--- src/rtl/rle_sched_pkg.sv ---
// rle_sched_pkg: shared FSM states, symbol width and encoder output record for the RLE scheduler
package rle_sched_pkg;
  localparam int SYM_W = 7;
  typedef enum logic [2:0] {IDLE, HDR, STREAM, FLUSH, DRAIN} state_t;
  typedef struct packed {
    logic [7:0] data;
    logic       valid;
  } enc_out_t;
endpackage

--- src/rtl/rr_pick.sv ---
// rr_pick: first requesting channel searching upward from last_grant+1, wrapping modulo NUM_CH
module rr_pick #(
  parameter int NUM_CH = 4,
  parameter int CHAN_W = 2
) (
  input  logic [NUM_CH-1:0] req,
  input  logic [CHAN_W-1:0] last_grant,
  output logic [CHAN_W-1:0] winner,
  output logic              any_req
);
  logic [CHAN_W-1:0] k;
  // walk offsets from farthest to nearest so the nearest request overwrites the rest
  always_comb begin
    winner = '0;
    k = '0;
    for (int i = NUM_CH; i >= 1; i--) begin
      k = CHAN_W'((int'(last_grant) + i) % NUM_CH);
      winner = req[k] ? k : winner;
    end
  end
  assign any_req = |req;
endmodule

--- src/rtl/rle_channel_scheduler.sv ---
// rle_channel_scheduler: round-robin bursts from NUM_CH sources into one RLE encoder, with headers and flushes.
// Optional RLE_SCHED_TIMEOUT_EN ends a burst after TIMEOUT consecutive stalled cycles.
module rle_channel_scheduler
  import rle_sched_pkg::*;
#(
  parameter int NUM_CH    = 4,
  parameter int BURST_MAX = 255,
  parameter int CHAN_W    = (NUM_CH > 1) ? $clog2(NUM_CH) : 1,
  parameter int TIMEOUT   = 16
) (
  input  logic                    clock,
  input  logic                    reset,
  input  logic [NUM_CH-1:0]       ch_valid_i,
  input  logic [NUM_CH*SYM_W-1:0] ch_data_i,
  input  logic [NUM_CH-1:0]       ch_last_i,
  output logic [NUM_CH-1:0]       ch_ready_o,
  output logic [SYM_W-1:0]        enc_data_o,
  output logic                    enc_valid_o,
  output logic                    enc_flush_o,
  input  logic                    enc_idle_i,
  output logic                    hdr_valid_o,
  output logic [CHAN_W-1:0]       hdr_chan_o,
  output logic                    busy_o
);
  localparam int CNT_W = $clog2(BURST_MAX + 1);
  state_t            state, next;
  logic [CHAN_W-1:0] winner, last_grant, pick;
  logic [CNT_W-1:0]  beat_cnt;
  logic              any_req, beat, done, timeout;
  logic [SYM_W-1:0]  sym;
  rr_pick #(.NUM_CH(NUM_CH), .CHAN_W(CHAN_W)) u_pick (
    .req(ch_valid_i),
    .last_grant(last_grant),
    .winner(pick),
    .any_req(any_req)
  );
  assign sym  = ch_data_i[winner*SYM_W +: SYM_W];
  assign beat = (state == STREAM) && ch_valid_i[winner];
`ifdef RLE_SCHED_TIMEOUT_EN
  localparam int STALL_W = $clog2(TIMEOUT + 1);
  logic [STALL_W-1:0] stall;
  assign timeout = (state == STREAM) && !ch_valid_i[winner] && (stall == STALL_W'(TIMEOUT - 1));
  always_ff @(posedge clock)
    stall <= (reset || state != STREAM || beat) ? '0 : stall + 1'b1;
`else
  logic unused_timeout;
  assign timeout = 1'b0;
  assign unused_timeout = ^TIMEOUT;
`endif
  // the ending beat is still forwarded; last and BURST_MAX together give one end
  assign done = (beat && (ch_last_i[winner] || beat_cnt == CNT_W'(BURST_MAX - 1))) || timeout;
  always_comb
    next = (state == IDLE)   ? (any_req ? HDR : IDLE) :
           (state == HDR)    ? STREAM :
           (state == STREAM) ? (done ? FLUSH : STREAM) :
           (state == FLUSH)  ? DRAIN :
           (enc_idle_i ? IDLE : DRAIN);
  always_ff @(posedge clock) begin
    if (reset) begin
      state      <= IDLE;
      winner     <= '0;
      last_grant <= CHAN_W'(NUM_CH - 1);
      beat_cnt   <= '0;
    end else begin
      state <= next;
      if (state == IDLE && any_req) winner <= pick;
      if (beat) beat_cnt <= beat_cnt + 1'b1;
      if (state == FLUSH) begin
        last_grant <= winner;
        beat_cnt   <= '0;
      end
    end
  end
  assign ch_ready_o  = (state == STREAM) ? NUM_CH'(1) << winner : '0;
  assign enc_valid_o = beat;
  assign enc_data_o  = beat ? sym : '0;
  assign enc_flush_o = state == FLUSH;
  assign hdr_valid_o = state == HDR;
  assign hdr_chan_o  = hdr_valid_o ? winner : '0;
  assign busy_o      = state != IDLE;
endmodule

--- config.mk ---
export PLATFORM = asap7
export DESIGN_NAME = rle_channel_scheduler
export DESIGN_NICKNAME = d
export VERILOG_FILES = /design/src/rtl/rle_sched_pkg.sv /design/src/rtl/rr_pick.sv /design/src/rtl/rle_channel_scheduler.sv
export SDC_FILE = /design/constraint.sdc
export NUM_CORES = 1
export LEC_CHECK = 0
export BUFFER_PORTS_ARGS = -buffer_cell BUFx2_ASAP7_75t_R
export CORE_UTILIZATION = 45
export CORNER = TC
export CTS_CLUSTER_DIAMETER = 50
export DETAILED_ROUTE_END_ITERATION = 12
export PLACE_DENSITY = 0.78
export SKIP_LAST_GASP = 1
export SLEW_MARGIN = 20
export SYNTH_ARGS = -nofsm -noshare
export SYNTH_HDL_FRONTEND = slang
export SYNTH_SLANG_ARGS = --single-unit
export TNS_END_PERCENT = 10
--- constraint.sdc ---
# times in ps, capacitances in fF
create_clock -name clock -period 234 [get_ports clock]
set_input_delay 11.7 -clock clock [delete_from_list [all_inputs] [get_ports clock]]
set_output_delay 11.7 -clock clock [all_outputs]
set_load 1 [all_outputs]
Word-level counts from Yosys, hierarchy flattened
Cells that the tools add are included.
{"block": "word_totals", "regBits": 15, "latchBits": 0, "ram_bits": 0, "rom_bits": 0, "inputBits": 39, "output_inout_bits": 17, "word_cells": 55, "memories": 0}
{"block": "classes", "addsub": 5, "mul": 1, "n_div": 0, "magnitude_cmp": 5, "eq_ne": 4, "shift": 2, "muxes": 26, "bitwise": 0, "reduce_logical": 8}
{"operator": "28-bit by 6-bit indexed part select with 7-bit output", "count": 1}
{"operator": "2-bit by 3-bit less-than comparator with 1-bit output, second input constant", "count": 5}
{"operator": "3-bit 2-to-1 mux", "count": 5}
{"operator": "1-bit binary-select mux with 2-bit select", "count": 6}
{"operator": "2-bit 2-to-1 mux", "count": 5}
{"operator": "8-bit by 1-bit adder with 8-bit output, second input constant", "count": 1}
{"operator": "8-bit equality test, second input constant", "count": 1}
{"operator": "1-bit 2-to-1 mux", "count": 8}
{"operator": "7-bit 2-to-1 mux", "count": 1}
{"operator": "3-bit by 2-bit equality test with 1-bit output, second input constant", "count": 2}
{"operator": "2-bit by 3-bit multiplier with 5-bit output, second input constant", "count": 1}
{"operator": "2-bit by 1-bit adder with 2-bit output, second input constant", "count": 2}
{"operator": "2-bit adder, second input constant", "count": 2}
{"operator": "4-bit 2-to-1 mux", "count": 1}
{"operator": "4-bit OR reduction", "count": 1}
{"operator": "1-bit by 2-bit left shift with 4-bit output, first input constant", "count": 1}
{"operator": "3-bit by 1-bit equality test with 1-bit output, second input constant", "count": 1}
{"operator": "1-bit logical AND", "count": 3}
{"operator": "3-bit logical NOT", "count": 1}
{"operator": "3-bit nonzero test", "count": 1}
{"operator": "2-bit OR reduction", "count": 1}
{"operator": "1-bit logical OR", "count": 1}

Logic depth before layout (Yosys ltp)
Gate-level depths: netlist of run 1.
{"block": "logic_depth", "word_depth": 8, "depth_mapped": 7, "depth_no_buf": 6}

Modules after synthesis
Synthesis of run 1 repeated with hierarchy kept, for this count alone.
{"block": "unflattened", "hier_cells": 158, "area_unflattened_um2": 17.627}
{"mod": "rle_channel_scheduler", "instances": 1, "cells_each": 142, "area_per_inst_um2": 16.330, "seq_area_each_um2": 4.374}
{"mod": "rr_pick", "instances": 1, "cells_each": 16, "area_per_inst_um2": 1.298, "seq_area_each_um2": 0.000}

Least setup slack after synthesis of run 1
Ideal clock, no wire load.
{"block": "synth_path", "path_kind": "reg2reg", "from": "reg winner[0]", "to": "reg beat_cnt[7]", "setup_time_ps": 17.7, "t_arrival_ps": 235.6, "required_time_ps": 216.3, "slack_ps": -19.3, "stages_incl_launch_ff": 8, "path_buffers": 1, "period_less_slack_ps": 253.3, "path_cell_list": "DFFHQNx1 -> AND2x2 -> AO21x1 -> AOI22x1 -> INVx5 -> BUFx12f -> AOI21x1 -> OA21x2"}
{"block": "synth_between", "elab_chain_cells": 3}
{"element": "start, declared", "line_no": "rle_channel_scheduler.sv:27", "rtl": "logic [CHAN_W-1:0] winner, last_grant, pick;"}
{"element": "start signal, assigned", "line_no": "rle_channel_scheduler.sv:66", "rtl": "if (state == IDLE && any_req) winner <= pick;"}
{"element": "1-bit binary-select mux with 2-bit select", "line_no": "rle_channel_scheduler.sv:38", "rtl": "assign beat = (state == STREAM) && ch_valid_i[winner];"}
{"element": "1-bit 2-to-1 mux (not written as such)", "line_no": "rle_channel_scheduler.sv:38"}
{"element": "1-bit logical AND", "line_no": "rle_channel_scheduler.sv:38"}
{"element": "net enc_valid_o", "line_no": "rle_channel_scheduler.sv:18", "rtl": "output logic enc_valid_o,"}
{"element": "end signal, assigned", "line_no": "rle_channel_scheduler.sv:67", "rtl": "if (beat) beat_cnt <= beat_cnt + 1'b1;"}
{"element": "end, declared", "line_no": "rle_channel_scheduler.sv:28", "rtl": "logic [CNT_W-1:0] beat_cnt;"}
The timed path passes the listed nets, and every way through them passes these cells. The select of a mux whose other input is x is not followed.
A chain may end at the register's enable or synchronous reset.

Worst setup path in the final report of run 1
{"block": "layout_path", "from": "reg winner[0]", "to": "out enc_data_o[5]"}
{"block": "layout_between", "elab_chain_cells": 4, "elab_cells_between_ends": 6, "classes_between": "mul (1); shift (1); mux (3); reduce/logical (1)"}
{"element": "parallel branches: the longest is 3 deep, another holds 2-bit by 3-bit multiplier with 5-bit output"}
{"element": "7-bit 2-to-1 mux *", "line_no": "rle_channel_scheduler.sv:76", "rtl": "assign enc_data_o = beat ? sym : '0;"}
{"element": "end, declared", "line_no": "rle_channel_scheduler.sv:17", "rtl": "output logic [SYM_W-1:0] enc_data_o,"}
Mark *: on every way between the ends. The select of a mux whose other input is x is not followed.

==> results of run 1 <==
## cell type report
cell class / instances / area share
multi-input cells: 123 / 0.469
clock buffers: 4 / 0.0114
flip-flops and latches: 15 / 0.171
well taps: 46 / 0.0525
repair buffers: 85 / 0.265
inverters: 16 / 0.0314
## what timing repair did
action                     in CTS  in global routing
hold endpoints to repair        4                  0
cloned                          0                  0
setup buffers                   2                  2
resized for setup               3                  0
setup endpoints to repair      14                 25
pin swaps                       1                  1
hold buffers                    3                  0
## kinds of logic (layout without fill, tap and decap cells)
| group | count (synthesis) | after routing |
|---|---|---|
| buffers and inverters | 23 | 105 |
| AO/OA/AOI/OAI | 53 | 53 |
| flip-flops | 15 | 15 |
| AND/OR/NAND/NOR | 68 | 68 |
| XOR/XNOR | 2 | 2 |
## power by group through the flow
stage | sequential [mW] | clock (mW) | combinational [mW]
5_1_grt | 0.102 | 0.0439 | 0.225
6_report | 0.101 | 0.0418 | 0.214
2_1_floorplan | 0.107 | 0 | 0.144
3_5_place_dp | 0.104 | 0 | 0.206
3_3_place_gp | 0.104 | 0 | 0.205
4_1_cts | 0.101 | 0.0419 | 0.212
## cells in the final DEF, fill, tap and decap left out, drive strengths merged, types with 2 or more instances in the layout
cell type and count:
BUF 89, AND2 24, AO21 22, INV 16, DFFHQN 15, OR2 11, OA211 11, NAND2 8
OR3 7, AND3 7, OAI21 6, NOR2 5, AOI21 5, OA21 5, OR4 3, AND4 2
## worst max-delay path: stages, from the launching register on
cell                  delay [ps]
DFFHQNx1_ASAP7_75t_R          72
AND2x2_ASAP7_75t_R            30
AO21x1_ASAP7_75t_R            23
AOI22x1_ASAP7_75t_R           27
INVx5_ASAP7_75t_R             15
OA211x2_ASAP7_75t_R           39
BUFx2_ASAP7_75t_R             21
## registers in the layout, indices dropped and copies added (netlist names)
| register | cells |
|---|---|
| state | 3 |
| beat_cnt | 8 |
| last_grant | 2 |
| winner | 2 |
## through the flow
step / cells / hold WS [ps]
global placement: 278 / 29.2
detailed placement: 278 / 29.6
global route: 289 / 5.79
floorplan: 161 / 6.41
CTS: 287 / 6.34
finish: 289 / 6.55
## layer usage
layer,part of all wire,track usage,vias to the layer above
M7,0,0,-
M6,0,0,0
M5,0.081,0.0352,0
M4,0.069,0.0335,47
M3,0.52,0.176,93
M2,0.32,0.146,882
M1,-,-,720
## final timing paths
| path | startpoint | to | slack [ps] |
|---|---|---|---|
| worst max-delay path | winner[0] | enc_data_o[5] | -50 |
| worst min-delay path | reset | last_grant[1] | 7 |
| worst max register to register | winner[1] | beat_cnt[4] | -45 |
| worst min register to register | beat_cnt[6] | beat_cnt[6] | 75 |
==> impl_summary.txt, run 1 <==
----------------------------------------------------
[Run status]
  Outcome ... finished, violations left
  Failing checks ... setup timing

[Power and ir drop]
  Power density relative to cell area ... 14000 nW/um2
  Reported net switching power ... 0.128 mW
  Total leakage power ... 26.5 nW
  Max rail drop VDD ... 0.00490 V
  Internal Dissipation ... 0.230 mW
  Sequential share of power ... 0.283
  Sw Share ... 0.357
  Comb power frac ... 0.600
  Overall Power ... 0.358 mW
  Clock share of power ... 0.117

[Synthesis]
  Proportion of synthesized chip area in sequential cells ... 0.245
  Area share of the largest cell type after synthesis ... 0.245
  Compound-Gate Fraction of Synth Area ... 0.313
  Count of cell types in the netlist ... 27
  Synthesized netlist cell count ... 161
  Simple-gate share of the synthesized area ... 0.340
  Register bit count reported by yosys ... 15
  Commonest cells in the synthesized netlist ... 24 x AND2x2_ASAP7_75t_R, 22 x AO21x1_ASAP7_75t_R, 15 x DFFHQNx1_ASAP7_75t_R, 14 x INVx1_ASAP7_75t_R
  Top area cells in the synthesized netlist ... DFFHQNx1_ASAP7_75t_R 25%, AND2x2_ASAP7_75t_R 12%, AO21x1_ASAP7_75t_R 11%
  Post-synthesis cell type with the largest combined area ... DFFHQNx1_ASAP7_75t_R
  Prevailing post-synth register cell ... DFFHQNx1_ASAP7_75t_R
  Netlist Area Pre-Place ... 17.8 um2
  Xor-xnor portion of the synthesized cell area ... 0.0188
  Synth warnings ... 1
  Async set-or-reset flop fraction in the synthesized netlist ... 0
  Mean instance size in the synthesized netlist ... 0.111 um2
  Library cell with the highest instance count after synthesis ... AND2x2_ASAP7_75t_R
  Total nets after synthesis ... 200
  Post-synthesis share of cell area spent on full adders, half adders and majority gates ... 0
  Dominant combinational cell family by area after synthesis ... simple AND/OR/NAND/NOR gates

[Floorplan]
  Die extent in x ... 8.30 um
  Site Rows ... 23
  Initial Util ... 0.459
  DIE AREA ... 68.8 um2
  DIE HEIGHT ... 8.30 um
  Area of the core ... 38.9 um2
  Ports placed on the boundary ... 56

[Route]
  Per-cell via count in the routed design ... 6.03
  DRC violation count after routing ... 0
  Total Wirelength ... 420 um
  Post-route ant nets ... 0
  Via count ... 1742
  M2 routed wirelength after detailed routing ... 136 um
  Initial DRC count ... 28
  Length of routed M4 wiring ... 29 um
  DR pass1 iterations ... 2
  Routed wire length on M3 ... 220 um
  Wirelength per Cell ... 1.45 um

[STA]
  Actual transition at the worst max-transition pin ... 51.0 ps
  Count of final setup violators ... 19
  Max Freq ... 3520 MHz
  Worst-case setup margin in the final layout ... -49.9 ps
  Setup total negative slack ... -704 ps
  RSZ-0062 raised after global routing ... true
  Hold Fails Final Rpt ... 0
  Final worst-path cycle share ... 1.21
  Minimum period implied by the final worst setup slack ... 284 ps
  Fin Clk Skew ... 2.80 ps
  Pins over their slew limit ... 0
  Max-slew headroom ... 0.841

[Final layout]
  Number of nets at the end of the flow ... 283
  Utilization of the core after routing ... 0.657
  Area taken by multi-input logic gates ... 12.0 um2
  Post-route cell area ... 25.6 um2
  Share of final-layout standard cells stronger than drive strength 1 ... 0.605
  Filler Cells Inserted ... 222
  Layout Area Growth over Synthesis ... 43.2%
  Register Area ... 4.37 um2
  Antenna Diode Count ... 0

[Hold path]
  Worst hold path type ... in2reg
  Cells on Worst Hold Path ... 3

[Setup path]
  Number of cells traversed by the worst register-to-register path ... 9
  Worst Setup Start Kind ... register
  Data arrival time of the worst path ... 272 ps
  Critical Path End Type ... primary output
  Worst path required time ... 222 ps
  Critical path class ... reg2out
  Max FO, Critical Path ... 9

[Clock tree]
  H-Tree Depth ... 1
  Insertion delay to the later sink of the worst-skew pair ... 43 ps
  Clock-pin slew on the worst setup and hold paths ... 27 ps
  Number of buffers on the longest clock path ... 2
  Clock sink count ... 15
  Clock tree from TritonCTS ... done
  TritonCTS Buffers ... 3
  Cell chosen for the clock root ... BUFx2_ASAP7_75t_R

[Place]
  Placed cell areas ... 24.6 um2
  Final weighted congestion in routability-driven placement ... 0.508
  Hpwl dp ... 354 um
  Worst slack after detailed placement ... -6.42 ps
  Number of buffer cells added on primary ports ... 55

[Global route]
  Pin count of the biggest net entering global routing ... 18
  GR Util All Layers ... 0.0804
  Total congestion overflow ... 0
  Wire length of the first global-routing pass ... 706 um
  Via count of the first global-routing pass ... 1720

[Job]
  Number of max-capacitance violations reported ... 0

----------------------------------------------------
Note: power is estimated with default switching activity, not from simulation.
==> inputs of run 2 (changes only) <==
--- a/config.mk
+++ b/config.mk
@@ -10,7 +10,9 @@
 export CORNER = TC
 export CTS_CLUSTER_DIAMETER = 50
 export DETAILED_ROUTE_END_ITERATION = 12
+export HOLD_SLACK_MARGIN = 2.0
 export PLACE_DENSITY = 0.78
+export REMOVE_ABC_BUFFERS = 1
 export SKIP_LAST_GASP = 1
 export SLEW_MARGIN = 20
 export SYNTH_ARGS = -nofsm -noshare
==> impl_summary.txt, run 2 (synthesis results as in run 1) <==
----------------------------------------------------
[Final layout]
  Antenna Diode Count ... 0
  Number of nets at the end of the flow ... 280
  Share of final-layout standard cells stronger than drive strength 1 ... 0.600
  Biggest registers after layout ... beat_cnt (8), state (3)
  Flip-flop count of the largest register, all copies and words added ... 8
  Commonest non-fill, non-tap cells in the layout ... 61 x BUFx2_ASAP7_75t_R, 24 x AND2x2_ASAP7_75t_R, 22 x AO21x1_ASAP7_75t_R, 22 x BUFx3_ASAP7_75t_R, 15 x DFFHQNx1_ASAP7_75t_R
  Most common library cell in the layout ignoring fill and taps ... BUFx2_ASAP7_75t_R
  Utilization of the core after routing ... 0.651
  Largest register by flop count ... beat_cnt
  Layout Area Growth over Synthesis ... 42.0%

[Place]
  Final weighted congestion in routability-driven placement ... 0.486
  Worst slack after detailed placement ... -1.86 ps
  Number of buffer cells added on primary ports ... 55
  Hpwl dp ... 321 um

[Floorplan]
  Die extent in x ... 8.30 um
  DIE HEIGHT ... 8.30 um
  Ports placed on the boundary ... 56
  Site Rows ... 23
  DIE AREA ... 68.8 um2
  Initial Util ... 0.459
  Area of the core ... 38.9 um2

[Power and ir drop]
  Max rail drop VDD ... 0.00474 V
  Power density relative to cell area ... 14400 nW/um2
  Overall Power ... 0.366 mW
  Total leakage power ... 25.9 nW

[Setup path]
  Worst path required time ... 222 ps
  Worst reg-to-reg setup slack ... -30 ps
  Cell with the largest stage delay on the worst path ... DFFHQNx1_ASAP7_75t_R
  Worst flop-to-flop path startpoint ... winner[0]
  Cell-by-cell trace of the critical path ... BUFx6f -> AND2x2 -> AO21x1 -> OR2x2 -> OA211x2 -> BUFx2
  Critical path class ... reg2out
  Data arrival time of the worst path ... 276 ps
  Number of cells traversed by the worst register-to-register path ... 8
  Worst Setup Start Kind ... register
  CP max stage delay ... 73 ps
  Critical Path End Type ... primary output
  Max FO, Critical Path ... 16
  Destination of the worst register-to-register timing path ... beat_cnt[7]

[STA]
  Setup total negative slack ... -532 ps
  Count of final setup violators ... 18
  Worst-case setup margin in the final layout ... -53.5 ps
  Max Freq ... 3480 MHz
  Minimum period implied by the final worst setup slack ... 287 ps
  Hold Fails Final Rpt ... 0
  Pins over their slew limit ... 0
  Fin Clk Skew ... 4.55 ps
  Max-slew headroom ... 0.838
  RSZ-0062 raised after global routing ... true
  Final worst-path cycle share ... 1.23
  Actual transition at the worst max-transition pin ... 51.9 ps

[Global route]
  Via count of the first global-routing pass ... 1728
  Pin count of the biggest net entering global routing ... 18
  Wire length of the first global-routing pass ... 683 um
  Total congestion overflow ... 0
  GR Util All Layers ... 0.0763

[Clock tree]
  TritonCTS Buffers ... 3
  Number of buffers on the longest clock path ... 2
  Clock tree from TritonCTS ... done
  H-Tree Depth ... 1
  Insertion delay to the later sink of the worst-skew pair ... 44 ps
  Cell chosen for the clock root ... BUFx2_ASAP7_75t_R
  Clock-pin slew on the worst setup and hold paths ... 30 ps
  Clock sink count ... 15

[Run status]
  Outcome ... finished, violations left
  Failing checks ... setup timing

[Route]
  DRC violation count after routing ... 0
  Initial DRC count ... 31
  Total Wirelength ... 388 um
  Per-cell via count in the routed design ... 6.01
  Via count ... 1719
  DR pass1 iterations ... 3
  Post-route ant nets ... 0
  Wirelength per Cell ... 1.36 um

[Hold path]
  Endpoint of the worst hold path ... last_grant[0]
  Worst hold path type ... in2reg
  Cells on Worst Hold Path ... 3
  Startpoint of the most critical hold path ... reset

[Job]
  Number of max-capacitance violations reported ... 0

----------------------------------------------------
==> run 2: cell count changes in the layout (fill, tap and decap cells not counted), sizes merged <==
cell,previous run,this run
BUF,89,86
==> run 2: layer usage <==
metal | wire, um | global-route usage | share of wire
M7 | 0 | 0 | 0
M6 | 0 | 0 | 0
M5 | 29 | 0.0352 | 0.075
M4 | 35 | 0.0293 | 0.090
M3 | 189 | 0.163 | 0.49
M2 | 134 | 0.144 | 0.35
==> run 2: per-stage QoR <==
stage                     instance area, um2  hold slack (ps)  std cells
after floorplan                         17.1             6.41        154
after global placement                  24.4             29.6        277
after detailed placement                24.4             29.6        277
after CTS                               25.3             3.94        286
after global routing                    25.3             2.68        286
final                                   25.3             4.04        286
==> run 2: area by class of cell <==
class,instances,area [um2]
fillers,231,13.6
multi-input cells,123,12.0
repair buffers,82,6.42
flip-flops and latches,15,4.37
well taps,46,1.34
inverters,16,0.802
clock buffers,4,0.423
==> run 2: power breakdown <==
group          internal, mW  switching (mW)
clock network        0.0311          0.0256
logic                 0.116          0.0924
registers            0.0923         0.00869
==> run 2: timing repair <==
| item | 4_1_cts | 5_1_grt |
|---|---|---|
| endpoints found under the hold margin | 4 | 0 |
| pin swaps | 3 | 0 |
| setup buffers | 2 | 0 |
| hold buffers | 3 | 0 |
| resized for setup | 4 | 0 |
| endpoints found under the setup margin | 14 | 25 |
==> run 2: worst max path at each step <==
stage / slack (ps) / from / depth (start not counted) / to
after CTS: -51 / winner[0] / 6 / enc_data_o[4]
after global routing: -60 / winner[0] / 6 / enc_data_o[0]
final: -53 / winner[0] / 6 / enc_data_o[5]
after global placement: 0.5 / winner[0] / 6 / enc_data_o[5]
after floorplan: -127 / winner[0] / 6 / beat_cnt[5]
after detailed placement: -2 / winner[0] / 7 / beat_cnt[7]
==> run 2: worst max-delay path: cells and delay by family, from the launching register on <==
family / cells / cell delay [ps]
flip-flops: 1 / 73
AO/OA/AOI/OAI: 2 / 56
AND/OR/NAND/NOR: 2 / 46
buffers and inverters: 2 / 53
==> inputs of run 3 (changes only) <==
--- a/config.mk
+++ b/config.mk
@@ -13,6 +13,7 @@
 export HOLD_SLACK_MARGIN = 2.0
 export PLACE_DENSITY = 0.78
 export REMOVE_ABC_BUFFERS = 1
+export SETUP_SLACK_MARGIN = 10.0
 export SKIP_LAST_GASP = 1
 export SLEW_MARGIN = 20
 export SYNTH_ARGS = -nofsm -noshare
==> impl_summary.txt, run 3 (synthesis results as in run 1) <==
----------------------------------------------------
[Setup path]
  Number of cells traversed by the worst register-to-register path ... 8
  Data arrival time of the worst path ... 276 ps
  Critical path class ... reg2out
  Max FO, Critical Path ... 16
  Worst path required time ... 222 ps
  Critical Path End Type ... primary output
  Worst Setup Start Kind ... register

[Clock tree]
  TritonCTS Buffers ... 3
  Clock-pin slew on the worst setup and hold paths ... 30 ps
  Cell chosen for the clock root ... BUFx2_ASAP7_75t_R
  Number of buffers on the longest clock path ... 2
  H-Tree Depth ... 1
  Clock tree from TritonCTS ... done
  Insertion delay to the later sink of the worst-skew pair ... 44 ps
  Clock sink count ... 15

[STA]
  Max-slew headroom ... 0.838
  Pins over their slew limit ... 0
  Tightest hold margin ... 4.04 ps
  Count of final setup violators ... 18
  Max Freq ... 3480 MHz
  Minimum period implied by the final worst setup slack ... 287 ps
  Worst-case setup margin in the final layout ... -53.5 ps
  Hold Fails Final Rpt ... 0
  Final worst-path cycle share ... 1.23
  RSZ-0062 raised after global routing ... true
  Actual transition at the worst max-transition pin ... 51.9 ps
  Fin Clk Skew ... 4.55 ps

[Place]
  Worst slack after detailed placement ... -1.86 ps
  Placed cell areas ... 24.4 um2
  Hpwl dp ... 321 um
  Number of buffer cells added on primary ports ... 55
  Final weighted congestion in routability-driven placement ... 0.486

[Route]
  Wirelength per Cell ... 1.36 um
  Per-cell via count in the routed design ... 6.01
  Total Wirelength ... 388 um
  Initial DRC count ... 31
  DR pass1 iterations ... 3
  DRC violation count after routing ... 0
  Via count ... 1719
  Length of routed M4 wiring ... 35 um
  Post-route ant nets ... 0
  Routed wire length on M3 ... 189 um
  M2 routed wirelength after detailed routing ... 134 um

[Floorplan]
  Die extent in x ... 8.30 um
  DIE HEIGHT ... 8.30 um
  Area of the core ... 38.9 um2
  DIE AREA ... 68.8 um2
  Site Rows ... 23
  Ports placed on the boundary ... 56
  Initial Util ... 0.459

[Run status]
  Failing checks ... setup timing
  Outcome ... finished, violations left

[Power and ir drop]
  Power density relative to cell area ... 14400 nW/um2
  Max rail drop VDD ... 0.00474 V
  Total leakage power ... 25.9 nW

[Final layout]
  Biggest registers after layout ... beat_cnt (8), state (3)
  Antenna Diode Count ... 0
  Number of nets at the end of the flow ... 280
  Layout Area Growth over Synthesis ... 42.0%
  Share of final-layout standard cells stronger than drive strength 1 ... 0.600
  Flip-flop count of the largest register, all copies and words added ... 8
  Most common library cell in the layout ignoring fill and taps ... BUFx2_ASAP7_75t_R
  Post-route cell area ... 25.3 um2
  Commonest non-fill, non-tap cells in the layout ... 61 x BUFx2_ASAP7_75t_R, 24 x AND2x2_ASAP7_75t_R, 22 x AO21x1_ASAP7_75t_R, 22 x BUFx3_ASAP7_75t_R, 15 x DFFHQNx1_ASAP7_75t_R
  Largest register by flop count ... beat_cnt

[Job]
  Number of max-capacitance violations reported ... 0

[Global route]
  Pin count of the biggest net entering global routing ... 18
  Wire length of the first global-routing pass ... 683 um
  Total congestion overflow ... 0
  Via count of the first global-routing pass ... 1725
  GR Util All Layers ... 0.0763

[Hold path]
  Cells on Worst Hold Path ... 3
  Worst hold path type ... in2reg

----------------------------------------------------
[run 3: final cells by class]
| class | instances | area [um2] |
|---|---|---|
| fillers | 231 | 13.6 |
| multi-input cells | 123 | 12.0 |
| repair buffers | 82 | 6.42 |
| flip-flops and latches | 15 | 4.37 |
| well taps | 46 | 1.34 |
| inverters | 16 | 0.802 |
| clock buffers | 4 | 0.423 |
[run 3: power by group]
group	switching, mW	leakage, nW	internal, mW
Clock	0.0256	0.512	0.0311
Sequential	0.00869	3.30	0.0923
Combinational	0.0924	22.1	0.116
Total	0.127	25.9	0.239
[run 3: worst paths after layout]
path               start             to  slack, ps
max            winner[0]  enc_data_o[5]        -53
min                reset  last_grant[0]          4
max reg2reg    winner[0]    beat_cnt[7]        -30
min reg2reg  beat_cnt[6]    beat_cnt[6]         75
[run 3: critical path, stage by stage, from the launching register on]
cell	delay [ps]
DFFHQNx1_ASAP7_75t_R	73
BUFx6f_ASAP7_75t_R	33
AND2x2_ASAP7_75t_R	24
AO21x1_ASAP7_75t_R	22
OR2x2_ASAP7_75t_R	22
OA211x2_ASAP7_75t_R	34
BUFx2_ASAP7_75t_R	21
[run 3: stage by stage]
| step | setup TNS, ps | util | power [mW] | std cells |
|---|---|---|---|---|
| final | -532 | 0.651 | 0.366 | 286 |
| after floorplan | -1898 | - | 0.239 | 154 |
| after detailed placement | -4.41 | 0.628 | 0.306 | 277 |
| after global routing | -694 | 0.651 | 0.380 | 286 |
| after global placement | 0 | 0.628 | 0.305 | 277 |
| after CTS | -518 | 0.651 | 0.367 | 286 |
[run 3: repair_timing]
item	in CTS	in global routing
setup endpoints to repair	25	25
pin swaps	3	0
hold endpoints to repair	4	0
hold buffers	3	0
resized for setup	4	0
setup buffers	2	0
[run 3: per-layer routing]
layer | global-route usage | share of wire | vias up
M7 | 0 | 0 | -
M6 | 0 | 0 | 0
M5 | 0.0352 | 0.075 | 0
M4 | 0.0293 | 0.090 | 40
M3 | 0.163 | 0.49 | 102
M2 | 0.144 | 0.35 | 863
M1 | - | - | 714
